**src/rtl/fetch_prefetch_unit.sv**
```systemverilog
// Instruction-fetch front end: issues word fetches, tracks outstanding reads, buffers
// responses with their PC for decode, and flushes on redirect. FETCH_PERF_CNT_EN adds perf counters.
module fetch_prefetch_unit #(
   parameter int unsigned     XLEN         = 32,
   parameter logic [XLEN-1:0] RESET_VECTOR = '0,
   parameter int unsigned     FIFO_DEPTH   = 4
) (
   input  logic            clk,
   input  logic            reset,
   input  logic            fetch_en,
   input  logic            redir_valid,
   input  logic [XLEN-1:0] redir_pc,
   output logic            imem_req,
   output logic [XLEN-1:0] imem_addr,
   input  logic            imem_gnt,
   input  logic            imem_rvalid,
   input  logic [XLEN-1:0] imem_rdata,
   output logic            inst_valid,
   output logic [XLEN-1:0] inst_data,
   output logic [XLEN-1:0] inst_pc,
   input  logic            inst_ready
`ifdef FETCH_PERF_CNT_EN
   ,
   output logic [31:0]     perf_fetched,
   output logic [31:0]     perf_flushed
`endif
);

   localparam int unsigned AW = $clog2(FIFO_DEPTH);
   localparam int unsigned CW = AW + 1;
   localparam logic [CW:0] DEPTH_C = (CW+1)'(FIFO_DEPTH);

   typedef enum logic {IDLE, RUN} state_e;

   state_e                          state_q, state_d;
   logic [XLEN-1:0]                 fetch_pc_q, fetch_pc_d;
   logic [XLEN-1:0]                 resp_pc_q, resp_pc_d;
   logic [CW-1:0]                   cnt_q, cnt_d;
   logic [CW-1:0]                   out_q, out_d;
   logic [CW-1:0]                   drop_q, drop_d;
   logic [AW-1:0]                   wptr_q, wptr_d;
   logic [AW-1:0]                   rptr_q, rptr_d;
   logic [FIFO_DEPTH-1:0][XLEN-1:0] data_q;
   logic [FIFO_DEPTH-1:0][XLEN-1:0] pc_q;

   logic [XLEN-1:0] redir_tgt;
   logic [CW:0]     inflight;
   logic            gnt_fire, rsp_vld, push, pop, drop_rsp;

   assign redir_tgt = {redir_pc[XLEN-1:2], 2'b00};
   assign inflight  = {1'b0, cnt_q} + {1'b0, out_q};

   // Responses arriving with nothing outstanding are protocol violations and ignored.
   assign rsp_vld  = imem_rvalid & (out_q != '0);
   assign drop_rsp = rsp_vld & (drop_q != '0);
   assign push     = rsp_vld & (drop_q == '0);
   assign pop      = inst_valid & inst_ready;
   assign gnt_fire = imem_req & imem_gnt;

   assign imem_addr  = fetch_pc_q;
   assign inst_valid = (cnt_q != '0);
   assign inst_data  = data_q[rptr_q];
   assign inst_pc    = pc_q[rptr_q];

   always_ff @(posedge clk or posedge reset) begin
      if (reset) state_q <= IDLE;
      else       state_q <= state_d;
   end

   always_comb begin
      state_d  = state_q;
      imem_req = 1'b0;
      case (state_q)
         IDLE: if (fetch_en) state_d = RUN;
         RUN: begin
            imem_req = !redir_valid && (inflight < DEPTH_C);
            if (!fetch_en) state_d = IDLE;
         end
         default: state_d = IDLE;
      endcase
   end

   always_comb begin
      out_d      = out_q + CW'(gnt_fire) - CW'(rsp_vld);
      fetch_pc_d = fetch_pc_q;
      resp_pc_d  = resp_pc_q;
      cnt_d      = cnt_q;
      drop_d     = drop_q;
      wptr_d     = wptr_q;
      rptr_d     = rptr_q;
      if (redir_valid) begin
         // Everything still in flight after this edge belongs to the old path.
         fetch_pc_d = redir_tgt;
         resp_pc_d  = redir_tgt;
         cnt_d      = '0;
         wptr_d     = '0;
         rptr_d     = '0;
         drop_d     = out_d;
      end else begin
         if (gnt_fire) fetch_pc_d = fetch_pc_q + XLEN'(4);
         if (push)     resp_pc_d  = resp_pc_q + XLEN'(4);
         drop_d = drop_q - CW'(drop_rsp);
         wptr_d = wptr_q + AW'(push);
         rptr_d = rptr_q + AW'(pop);
         cnt_d  = cnt_q + CW'(push) - CW'(pop);
      end
   end

   always_ff @(posedge clk or posedge reset) begin
      if (reset) begin
         fetch_pc_q <= RESET_VECTOR;
         resp_pc_q  <= RESET_VECTOR;
         cnt_q      <= '0;
         out_q      <= '0;
         drop_q     <= '0;
         wptr_q     <= '0;
         rptr_q     <= '0;
      end else begin
         fetch_pc_q <= fetch_pc_d;
         resp_pc_q  <= resp_pc_d;
         cnt_q      <= cnt_d;
         out_q      <= out_d;
         drop_q     <= drop_d;
         wptr_q     <= wptr_d;
         rptr_q     <= rptr_d;
      end
   end

   always_ff @(posedge clk or posedge reset) begin
      if (reset) begin
         data_q <= '0;
         pc_q   <= {FIFO_DEPTH{RESET_VECTOR}};
      end else if (push && !redir_valid) begin
         data_q[wptr_q] <= imem_rdata;
         pc_q[wptr_q]   <= resp_pc_q;
      end
   end

`ifdef FETCH_PERF_CNT_EN
   logic [31:0] perf_fetched_q, perf_flushed_q;
   logic [CW:0] flush_amt;
   logic [32:0] flushed_sum;

   // Flushed entries include a push landing in the redirect cycle; a same-cycle pop was consumed.
   always_comb begin
      flush_amt = (CW+1)'(drop_rsp);
      if (redir_valid)
         flush_amt = flush_amt + {1'b0, cnt_q} + (CW+1)'(push) - (CW+1)'(pop);
      flushed_sum = {1'b0, perf_flushed_q} + 33'(flush_amt);
   end

   always_ff @(posedge clk or posedge reset) begin
      if (reset) begin
         perf_fetched_q <= '0;
         perf_flushed_q <= '0;
      end else begin
         if (pop && (perf_fetched_q != '1)) perf_fetched_q <= perf_fetched_q + 32'd1;
         perf_flushed_q <= flushed_sum[32] ? '1 : flushed_sum[31:0];
      end
   end

   assign perf_fetched = perf_fetched_q;
   assign perf_flushed = perf_flushed_q;
`endif

endmodule
```
**config.mk**
```make
export PLATFORM = asap7
export DESIGN_NAME = fetch_prefetch_unit
export DESIGN_NICKNAME = d
export VERILOG_FILES = /design/src/rtl/fetch_prefetch_unit.sv
export SDC_FILE = /design/constraint.sdc
export NUM_CORES = 1
export LEC_CHECK = 0
export BUFFER_PORTS_ARGS = -buffer_cell BUFx4_ASAP7_75t_R
export CORE_MARGIN = 1
export CORE_UTILIZATION = 35
export CORNER = WC
export CTS_CLUSTER_DIAMETER = 40
export DETAILED_ROUTE_END_ITERATION = 16
export GPL_TIMING_DRIVEN = 0
export SLEW_MARGIN = 25
export SYNTH_ARGS = -nofsm -noshare
export SYNTH_HDL_FRONTEND = slang
export SYNTH_SLANG_ARGS = --single-unit
export TNS_END_PERCENT = 50
```
**constraint.sdc**
```tcl
# times in ps, capacitances in fF
create_clock -name clk -period 2200 [get_ports clk]
set_input_delay 110 -clock clk [delete_from_list [all_inputs] [get_ports clk]]
set_output_delay 110 -clock clk [all_outputs]
set_load 3 [all_outputs]
```
---- After elaboration in Yosys (flattened, before gate mapping) ----
Index checks and enable logic that the tools add are counted.
word-level totals
  register bits ........................... 334
  input port bits ......................... 71
  output and inout port bits .............. 98
  logic and storage cells ................. 63
cells by class
  add/sub/neg operators ................... 10
  magnitude comparators ................... 4
  multiplexer cells ....................... 18
  bitwise gates (word level) .............. 5
  reduce and logical (&&, ||, !) cells .... 10
operators with widths
  kind                     count
  $bwmux W128              2
  $mux W32                 7
  $bmux W32 S2             2
  $add A32 B3 Y32 const B  2
  $demux W32 S2            1
  $reduce_bool A3 Y1       3
  $sub A3 B1 Y3            3
  $add A3 B1 Y3            2
  $lt A2 B3 Y1 const B     2
  $mux W3                  2
  $and A1 B1 Y1            5
  $add A2 B1 Y2            2
  $add A3 B3 Y4            1
  $lt A4 B3 Y1 const B     1
  $mux W2                  2
  $reduce_bool A2 Y1       2
  $logic_and A1 B1 Y1      3
  $logic_not A3 Y1         1
  $ge A2 B1 Y1 const B     1
  $mux W1                  2
  $logic_not A1 Y1         1

---- Logic depth before layout (Yosys ltp) ----
Gate-level depths: netlist of the first run.
  depth in word-level cells ............... 8
  depth in mapped cells ................... 11
  mapped depth without buffers ............ 9

---- Worst setup path after synthesis of the first run ----
No wires, ideal clock.
  path kind ............................... register to register
  start ................................... register out_q[1]
  end ..................................... register cnt_q[2]
  setup time .............................. 33.9 ps
  arrival time ............................ 557.3 ps
  data required time ...................... 2166.1 ps
  path slack .............................. 1608.7 ps
  stages on the path, launching flop included .. 11
  path buffers ............................ 2
  period minus slack after synthesis ...... 591.3 ps
  path through ............................ DFFASRHQNx1 > NAND3x1 > NAND2x1 > BUFx2 > BUFx2 > XOR2x2 > OR2x2 > FAx1 > XNOR2x2 > XNOR2x2 > AND2x2
on the way
  word-level cells in the longest chain between the ends .. 6
RTL lines
  element                   line  source
  start: declaration        39    logic [CW-1:0] out_q, out_d;
  start signal: assignment  122   out_q <= out_d;
  $reduce_bool A3 Y1        54    assign rsp_vld = imem_rvalid & (out_q != '0);
  $and A1 B1 Y1             54
  $and A1 B1 Y1             56    assign push = rsp_vld & (drop_q == '0);
  $add A3 B1 Y3             105   cnt_d = cnt_q + CW'(push) - CW'(pop);
  $sub A3 B1 Y3             105
  $mux W3                   91    if (redir_valid) begin
  named net cnt_d[2]        38    logic [CW-1:0] cnt_q, cnt_d;
  end signal: assignment    121   cnt_q <= cnt_d;
  end: declaration          38
The timed path passes the listed nets, and every way through them passes these cells.
A chain may end at the register's enable or synchronous reset.

---- Final worst setup path of the first run ----
  start ................................... register rptr_q[0]
  end ..................................... output port inst_pc[22]
on the way
  word-level cells in the longest chain between the ends .. 2
RTL lines
  element                         line  source
  start: declaration              42    logic [AW-1:0] rptr_q, rptr_d;
  start signal: assignment        125   rptr_q <= rptr_d;
  $bmux W32 S2                    63    assign inst_pc = pc_q[rptr_q];
  $mux W32 (implied by the code)  63
  end: declaration                20    output logic [XLEN-1:0] inst_pc,
Every way passes these cells. The select of a mux whose other input is x is not followed.

==> results of run 1 <==
metal layers:
metal  vias to the layer above  GRT usage  share of wire
M7                           -          0              0
M6                           0          0              0
M5                           0     0.0116          0.019
M4                         105     0.0199          0.093
M3                        1110      0.183           0.49
M2                       10500      0.227           0.40
M1                        6416          -              -
cells by family after synthesis:
group,count (synthesis),synth area share
AOI/OAI and AO/OA,542,0.230
xor gates and xnor gates,39,0.0249
adders and majority gates,5,0.00319
buffers and inverters,248,0.0592
DFF,322,0.485
other,2,0.000348
and+or+nand+nor,546,0.197
cell usage in the layout, fill, tap and decap left out, types with 18 or more instances in the layout:
| cell type | instances |
|---|---|
| AND2x2 | 127 |
| AO21x1 | 119 |
| AOI21x1 | 93 |
| BUFx16f | 28 |
| BUFx2 | 130 |
| BUFx4 | 161 |
| DFFASRHQNx1 | 322 |
| INVx1 | 113 |
| NAND2x1 | 195 |
| OA211x2 | 70 |
| OA21x2 | 164 |
| OAI21x1 | 75 |
| OR2x2 | 109 |
| OR3x1 | 27 |
| OR4x1 | 29 |
| TIEHIx1 | 322 |
| XNOR2x2 | 18 |
| XOR2x2 | 20 |
through the flow:
step           power [uW]  hold slack (ps)  cells   util
2_1_floorplan         339             78.4   2028      -
3_3_place_gp          413             80.5   2435  0.409
3_5_place_dp          413             81.7   2449  0.415
4_1_cts               518             14.5   2486  0.427
5_1_grt               533             11.9   2486  0.427
6_report              513             18.6   2486  0.427
state kept, by name, summed over array words and instances (netlist names):
| register | cells |
|---|---|
| cnt_q | 3 |
| imem_addr | 30 |
| state_q | 1 |
| pc_q | 120 |
| out_q | 3 |
| drop_q | 3 |
| wptr_q | 2 |
| data_q | 128 |
| resp_pc_q | 30 |
| rptr_q | 2 |
report_power, final:
part | internal [uW] | switching (uW)
Combinational | 116 | 113
Sequential | 153 | 23.3
Clock | 55.5 | 49.6
final timing paths:
kind,from,endpoint,slack [ps],cells past startpoint
setup / recovery,rptr_q[0]$_DFF_PP0_,inst_pc[22],1442,7
hold / removal,fetch_en,state_q$_DFF_PP0_,19,2
setup reg to reg,out_q[0]$_DFF_PP0_,cnt_q[2]$_DFF_PP0_,1540,10
hold reg to reg,pc_q[54]$_DFFE_PP0P_,pc_q[54]$_DFFE_PP0P_,80,1
max in group asynchronous,reset,pc_q[76]$_DFFE_PP0P_,1920,8
min in group asynchronous,reset,data_q[3]$_DFFE_PP0P_,22,3
timing repair:
| action | 4_1_cts | 5_1_grt |
|---|---|---|
| hold buffers | 1 | 0 |
| hold endpoints to repair | 1 | 0 |
| gates resized for setup | 0 | 0 |
final cells by class:
cell class              count  area, sq um
repair buffers            176         20.8
inverters                 115         5.09
tie cells                 326         14.3
well taps                 246         7.17
fillers                  3452          405
plain buffers             133         9.84
multi-input cells        1132          114
clock buffers              27         7.23
clock inverters             9         1.01
flip-flops and latches    322          122
==> flow_summary.toml, run 1 <==
[critical_path]
crit_buf_inv = 5
start_kind = "register"
cpPeakStageDelay_ps = 104
worst-setup-path-type = "register to primary output"
crit_top_cell = "BUFx2"
arrival_ps = 648
end_kind = "primary output"
worstPathRequired_ps = 2090
slowest_stage = "BUFx2"
critPathTopFamily = "buffers and inverters"
path_max_fanout = 10
critical_path.cell_chain = "BUFx2 -> BUFx2 -> INVx1 -> BUFx2 -> OAI21x1 -> AO21x1 -> BUFx4"

[sta]
finalCritPeriodShare = 0.345
max_freq_mhz = 1320
fin_setup_tns_ps = 0
hold_violations = 0
report.final.slew_viol_count = 0
setup_viol = 0
min_period_ps = 758
worst_slew_pin_slew_ps = 173
rsz0062_at_grt = "no"
skew_ps = 12.6
relSlewSlack = 0.460
setup_ws_ps = 1442

[final_layout]
num_antenna_cells = 0
areaGrowthSynthToFinish_pct = 20.0
nets = 2299
stdcell_area_sq_um = 302
drive_above_1_share = 0.384

[synth]
synth_top_area_frac = 0.485
ys_top_cells_by_area = "DFFASRHQNx1, NAND2x1, OA21x2, AND2x2, AOI21x1"
postSynthCellCount = 1704
ys_seq_area_frac = 0.485
ys_async_sr_fraction = 1.00
syn_area_sq_um = 251
avgSynthCellArea_sq_um = 0.148
synth_common_cells = "DFFASRHQNx1, NAND2x1, OA21x2"
synth_top_cell_by_area = "DFFASRHQNx1"
yosys_most_used_dff = "DFFASRHQNx1"
synth.distinct_cells = 36
synth.most_common_cell = "DFFASRHQNx1"
synth-seq-cells = 322
yosys_warnings = 1

[clock_network]
htreeDepth = 1
clk_pin_slew_ps = 24
insertion_delay_ps = 130
cts_tree = "built"
clockBufferDepth = 3
cts_buffers = 20
cts_setup_buffers = 0
clock_sinks = 322
cts_root_buf = "BUFx8"

[place]
portBuffers = 161
dp_slack_ps = 1545
place_area_sq_um = 294
gp_congestion = 0.558
hpwl_um = 4650

[run_status]
status = "finished clean"

[die]
io_pins = 169
initial_core_util = 0.356
core_sq_um = 707
num_rows = 98
die_h_um = 28.8
die_w_um = 28.8
dieArea_sq_um = 830

[routing]
wl_m2_um = 2540
m3_length_um = 3060
dr.pass1.iters = 4
m4_wirelength_um = 587
remaining_drc_errors = 0
drtIter0Drc = 472
wl_um = 6310
avgRoutedWirePerCell_um = 2.54
ant_nets = 0
vias = 18100
vias_per_cell = 7.30

[grt]
overflow = 0
grt_pass1_vias = 16400
gr-usage-all-layers = 0.0903
grt_pass1_wl_um = 9590
grt_max_degree = 30

[hold_path]
hp-class = "input port to register"

[pwr]
powerDensity_nw_per_um2 = 1700
cellLeakagePower_uw = 3.29
ir_drop_uv = 931

[run]
drv_cap = 0
No activity file was read; power rests on OpenSTA's default activity.
==> inputs of run 2 (changes only) <==
- ABC_AREA: default -> 1
- clock period: 2200 -> 690 ps (I/O delays scaled with it)
==> flow_summary.toml, run 2 <==
[run_status]
status = "finished clean"

[grt]
overflow = 0
grt_pass1_wl_um = 9610
grt_pass1_vias = 16800
gr-usage-all-layers = 0.0898
grt_max_degree = 70

[synth]
avgSynthCellArea_sq_um = 0.148
ys_async_sr_fraction = 1.00
synth_common_cells = "NAND2x1, DFFASRHQNx1, AO21x1"
syn_area_sq_um = 253
synth_top_cell_by_area = "DFFASRHQNx1"
synth.distinct_cells = 40
ys_top_cells_by_area = "DFFASRHQNx1, NAND2x1, AO21x1, OA21x2, XOR2x2"
ys_seq_area_frac = 0.483
synth.most_common_cell = "NAND2x1"
postSynthCellCount = 1709
synth-seq-cells = 322
yosys_most_used_dff = "DFFASRHQNx1"
yosys_warnings = 1
synth_top_area_frac = 0.483

[final_layout]
stdcell_area_sq_um = 309
areaGrowthSynthToFinish_pct = 22.1
multi_input_area_sq_um = 112
largest_reg_flops = 128
num_antenna_cells = 0
seqCellArea_sq_um = 122
layout_commonest_cell = "NAND2x1"
largest-register = "data_q"
fin_util = 0.431
filler_cell_count = 3569
top_regs = "data_q: 128 flops, pc_q: 120 flops"
nets = 2404
drive_above_1_share = 0.331
final_cell_mix = "NAND2x1, DFFASRHQNx1, TIEHIx1"

[die]
core_sq_um = 717
io_pins = 169
die_w_um = 28.9
die_h_um = 28.9
initial_core_util = 0.353
num_rows = 99
dieArea_sq_um = 834

[critical_path]
critical_path.cell_chain = "BUFx2 -> INVx1 -> BUFx2 -> BUFx2 -> AO21x1 -> NAND2x1 -> BUFx4"
r2r_setup_slack_ps = 102
path_max_fanout = 10
cpPeakStageDelay_ps = 85
rr_worst_depth = 10
end_kind = "primary output"
crit_top_cell = "BUFx2"
r2r-end = "data_q[65]$_DFFE_PP0P_"
arrival_ps = 605
r2r-start = "out_q[1]$_DFF_PP0_"
worst-setup-path-type = "register to primary output"
worstPathRequired_ps = 656
slowest_stage = "DFFASRHQNx1"
start_kind = "register"

[sta]
max_freq_mhz = 1560
rsz0062_at_grt = "no"
relSlewSlack = 0.509
fin_setup_tns_ps = 0
min_period_ps = 639
skew_ps = 14.5
hold_violations = 0
report.final.slew_viol_count = 0
worst_slew_pin_slew_ps = 157
setup_viol = 0
finalCritPeriodShare = 0.926

[clock_network]
htreeDepth = 1
clockBufferDepth = 3
clk_pin_slew_ps = 24
clock_sinks = 322
insertion_delay_ps = 132
cts_buffers = 20
cts_root_buf = "BUFx8"
cts_resized = 0
cts_tree = "built"

[routing]
dr.pass1.iters = 4
avgRoutedWirePerCell_um = 2.43
vias = 18200
wl_m2_um = 2450
m4_wirelength_um = 591
ant_nets = 0
drtIter0Drc = 375
remaining_drc_errors = 0
m3_length_um = 3120
wl_um = 6280
vias_per_cell = 7.04

[pwr]
powerDensity_nw_per_um2 = 5340
total_power_uw = 1650
cellLeakagePower_uw = 3.40
ir_drop_uv = 2830

[place]
gp_congestion = 0.591
portBuffers = 162
hpwl_um = 4520
place_area_sq_um = 293

[hold_path]
hp-start = "redir_valid"
hp-class = "input port to register"
hold_path_depth = 3
whs_endpoint = "imem_addr[13]$_DFFE_PP0P_"

[run]
drv_cap = 0
-- run 2: timing repair --
item,CTS,global route
hold buffers,109,0
setup buffers,0,0
endpoints found under the hold margin,267,0
setup endpoints to repair,0,0
-- run 2: worst max-delay path by stage --
stage / end / slack, ps / from / depth (start not counted)
final: inst_pc[14] / 51 / rptr_q[0]$_DFF_PP0_ / 7
after global routing: inst_pc[13] / 23 / rptr_q[0]$_DFF_PP0_ / 7
after CTS: inst_pc[17] / 43 / rptr_q[0]$_DFF_PP0_ / 7
after detailed placement: pc_q[91]$_DFFE_PP0P_ / 111 / out_q[1]$_DFF_PP0_ / 10
after global placement: imem_addr[2]$_DFFE_PP0P_ / -88 / reset / 2
after floorplan: cnt_q[0]$_DFF_PP0_ / 149 / reset / 1
-- run 2: routing by layer --
layer / global-route usage / vias to the layer above / part of all wire
M2: 0.222 / 10500 / 0.39
M5: 0.0101 / 0 / 0.018
M1: - / 6553 / -
M7: 0 / - / 0
M6: 0 / 0 / 0
M4: 0.0188 / 109 / 0.094
M3: 0.187 / 1100 / 0.50
-- run 2: critical path, delay by kind of cell, from the launching register on --
family,cells,cell delay (ps)
compound gates,1,41
buf+inv,5,322
flops,1,85
simple gates,1,23
-- run 2: power by group --
part	internal, uW	total [uW]	switching [uW]	leakage [uW]
combinational	379	730	349	2.33
clock	174	328	154	0.163
sequential	524	592	66.9	0.901
-- run 2: layout make-up --
type	count	area share
Inverter	108	0.0159
Timing Repair Buffer	276	0.0863
Sequential cell	322	0.395
Clock inverter	5	0.00160
Buffer	121	0.0456
Tie cell	326	0.0462
Multi-Input combinational cell	1156	0.362
Tap cell	248	0.0234
Clock buffer	28	0.0235
-- run 2: logic make-up (layout without fill, tap and decap cells) --
kind of cell / count (synthesis) / in the layout / share of synthesized area
xor+xnor: 37 / 37 / 0.0235
buf+inv: 229 / 538 / 0.0745
flops: 322 / 322 / 0.483
fa+ha+maj: 3 / 3 / 0.00213
simple gates: 481 / 481 / 0.172
compound gates: 635 / 635 / 0.245
other cells: 2 / 326 / 0.000346
-- run 2: metrics by stage --
step	setup slack [ps]	hold slack, ps	instances
6_report	50.9	4.60	2590
3_5_place_dp	111	53.4	2448
5_1_grt	22.9	0.373	2590
2_1_floorplan	149	15.6	2033
4_1_cts	42.8	0.582	2590
3_3_place_gp	-88.1	53.3	2443
==> inputs of run 3 (changes only) <==
- CELL_PAD_IN_SITES_DETAIL_PLACEMENT: default -> 1
- CELL_PAD_IN_SITES_GLOBAL_PLACEMENT: default -> 1
- PLACE_DENSITY_LB_ADDON: default -> 0.1
==> flow_summary.toml, run 3 (synthesized netlist as in run 2, its figures left out) <==
[clock_network]
clock_sinks = 322
cts_buffers = 21
cts_setup_buffers = 0
clk_pin_slew_ps = 25
insertion_delay_ps = 130
cts_root_buf = "BUFx8"
clockBufferDepth = 3
htreeDepth = 1
cts_tree = "built"

[final_layout]
fin_util = 0.432
stdcell_area_sq_um = 310
largest_reg_flops = 128
top_regs = "data_q: 128 flops, pc_q: 120 flops"
nets = 2414
seqCellArea_sq_um = 122
num_antenna_cells = 0
multi_input_area_sq_um = 112
final_cell_mix = "NAND2x1, DFFASRHQNx1, TIEHIx1"
layout_commonest_cell = "NAND2x1"
largest-register = "data_q"
drive_above_1_share = 0.335
filler_cell_count = 4429
areaGrowthSynthToFinish_pct = 22.5

[critical_path]
rr_worst_depth = 10
r2r-end = "data_q[69]$_DFFE_PP0P_"
end_kind = "primary output"
worstPathRequired_ps = 656
r2r-start = "out_q[1]$_DFF_PP0_"
start_kind = "register"
path_max_fanout = 10
worst-setup-path-type = "register to primary output"
crit_path_start = "rptr_q[0]$_DFF_PP0_"
arrival_ps = 588
cp-endpoint = "inst_pc[31]"
r2r_setup_slack_ps = 93

[grt]
overflow = 0
gr-usage-all-layers = 0.0964
grt_pass1_vias = 17200
grt_max_degree = 70
grt_pass1_wl_um = 10100

[die]
num_rows = 99
io_pins = 169
die_h_um = 28.9
initial_core_util = 0.353
dieArea_sq_um = 834
die_w_um = 28.9
core_sq_um = 717

[sta]
worst_slew_pin_slew_ps = 189
hold_violations = 0
finalCritPeriodShare = 0.901
min_period_ps = 622
hold_slack_ps = 6.26
rsz0062_at_grt = "no"
relSlewSlack = 0.408
skew_ps = 11.5
setup_viol = 0
report.final.slew_viol_count = 0
max_freq_mhz = 1610

[routing]
dr.pass1.iters = 4
vias_per_cell = 6.97
ant_nets = 0
vias = 18100
remaining_drc_errors = 0
avgRoutedWirePerCell_um = 2.60
drtIter0Drc = 230
wl_um = 6750

[pwr]
ir_drop_uv = 2850
p_clk_frac = 0.204
combPwrFrac = 0.439
powerDensity_nw_per_um2 = 5370
cellLeakagePower_uw = 3.41
swShare = 0.345
internal_power_uw = 1090
p_seq_frac = 0.356
p_sw_uw = 573

[hold_path]
hp-class = "input port to register"

[run_status]
status = "finished clean"

[place]
hpwl_um = 4740
place_area_sq_um = 293
portBuffers = 162
gp_congestion = 0.568

[run]
drv_cap = 0
## run 3: changes by cell type in the layout (fill, tap and decap cells not counted), sizes merged
cell / delta
BUF: +12
INV: -1
## run 3: metrics by stage
stage	instances	power (uW)	setup slack [ps]	setup TNS (ps)
floorplan	2033	1120	149	0
global placement	2443	1320	-121	-27838
detailed placement	2448	1330	96.8	0
CTS	2601	1680	19.5	0
global route	2601	1730	37.0	0
finish	2601	1660	68.0	0
## run 3: routing by layer
layer  vias to the layer above  global-route usage  routed length [um]
M7                           -                   0                   0
M6                           0                   0                   0
M5                           2              0.0120                 131
M4                         110              0.0155                 399
M3                         742               0.210                3480
M2                       10700               0.230                2740
M1                        6574                   -                   -
## run 3: repair_timing
item,4_1_cts,5_1_grt
hold endpoints to repair,258,0
hold buffers,118,0
setup endpoints to repair,0,8
resized for setup,0,1
## run 3: critical path, stage by stage (launching register included)
cell	delay [ps]
DFFASRHQNx1	85
BUFx2	53
INVx2	48
BUFx2	75
BUFx2	74
AO21x1	43
NAND2x1	21
BUFx4	48
## run 3: how the worst min path moves through the flow
stage / startpoint / end / slack, ps / cells after the start
CTS: redir_pc[6] / resp_pc_q[6]$_DFFE_PP0P_ / 0.2 / 4
floorplan: fetch_en / state_q$_DFF_PP0_ / 16 / 0
finish: redir_pc[15] / resp_pc_q[15]$_DFFE_PP0P_ / 6 / 5
global placement: fetch_en / state_q$_DFF_PP0_ / 53 / 1
global route: redir_pc[15] / resp_pc_q[15]$_DFFE_PP0P_ / 0.1 / 5
detailed placement: fetch_en / state_q$_DFF_PP0_ / 53 / 1
## run 3: area by class of cell
type	count	share of cell area
plain buffers	121	0.0455
well taps	248	0.0233
clock inverters	4	0.00113
inverters	108	0.0159
clock buffers	31	0.0248
flip-flops and latches	322	0.394
multi-input cells	1156	0.361
repair buffers	285	0.0882
tie cells	326	0.0460
## run 3: power by group through the flow
| stage | Sequential [uW] | Combinational (uW) | Clock [uW] |
|---|---|---|---|
| 4_1_cts | 593 | 739 | 347 |
| 2_1_floorplan | 595 | 528 | 0 |
| 6_report | 593 | 730 | 340 |
| 3_3_place_gp | 604 | 720 | 0 |
| 3_5_place_dp | 601 | 728 | 0 |
| 5_1_grt | 599 | 769 | 360 |
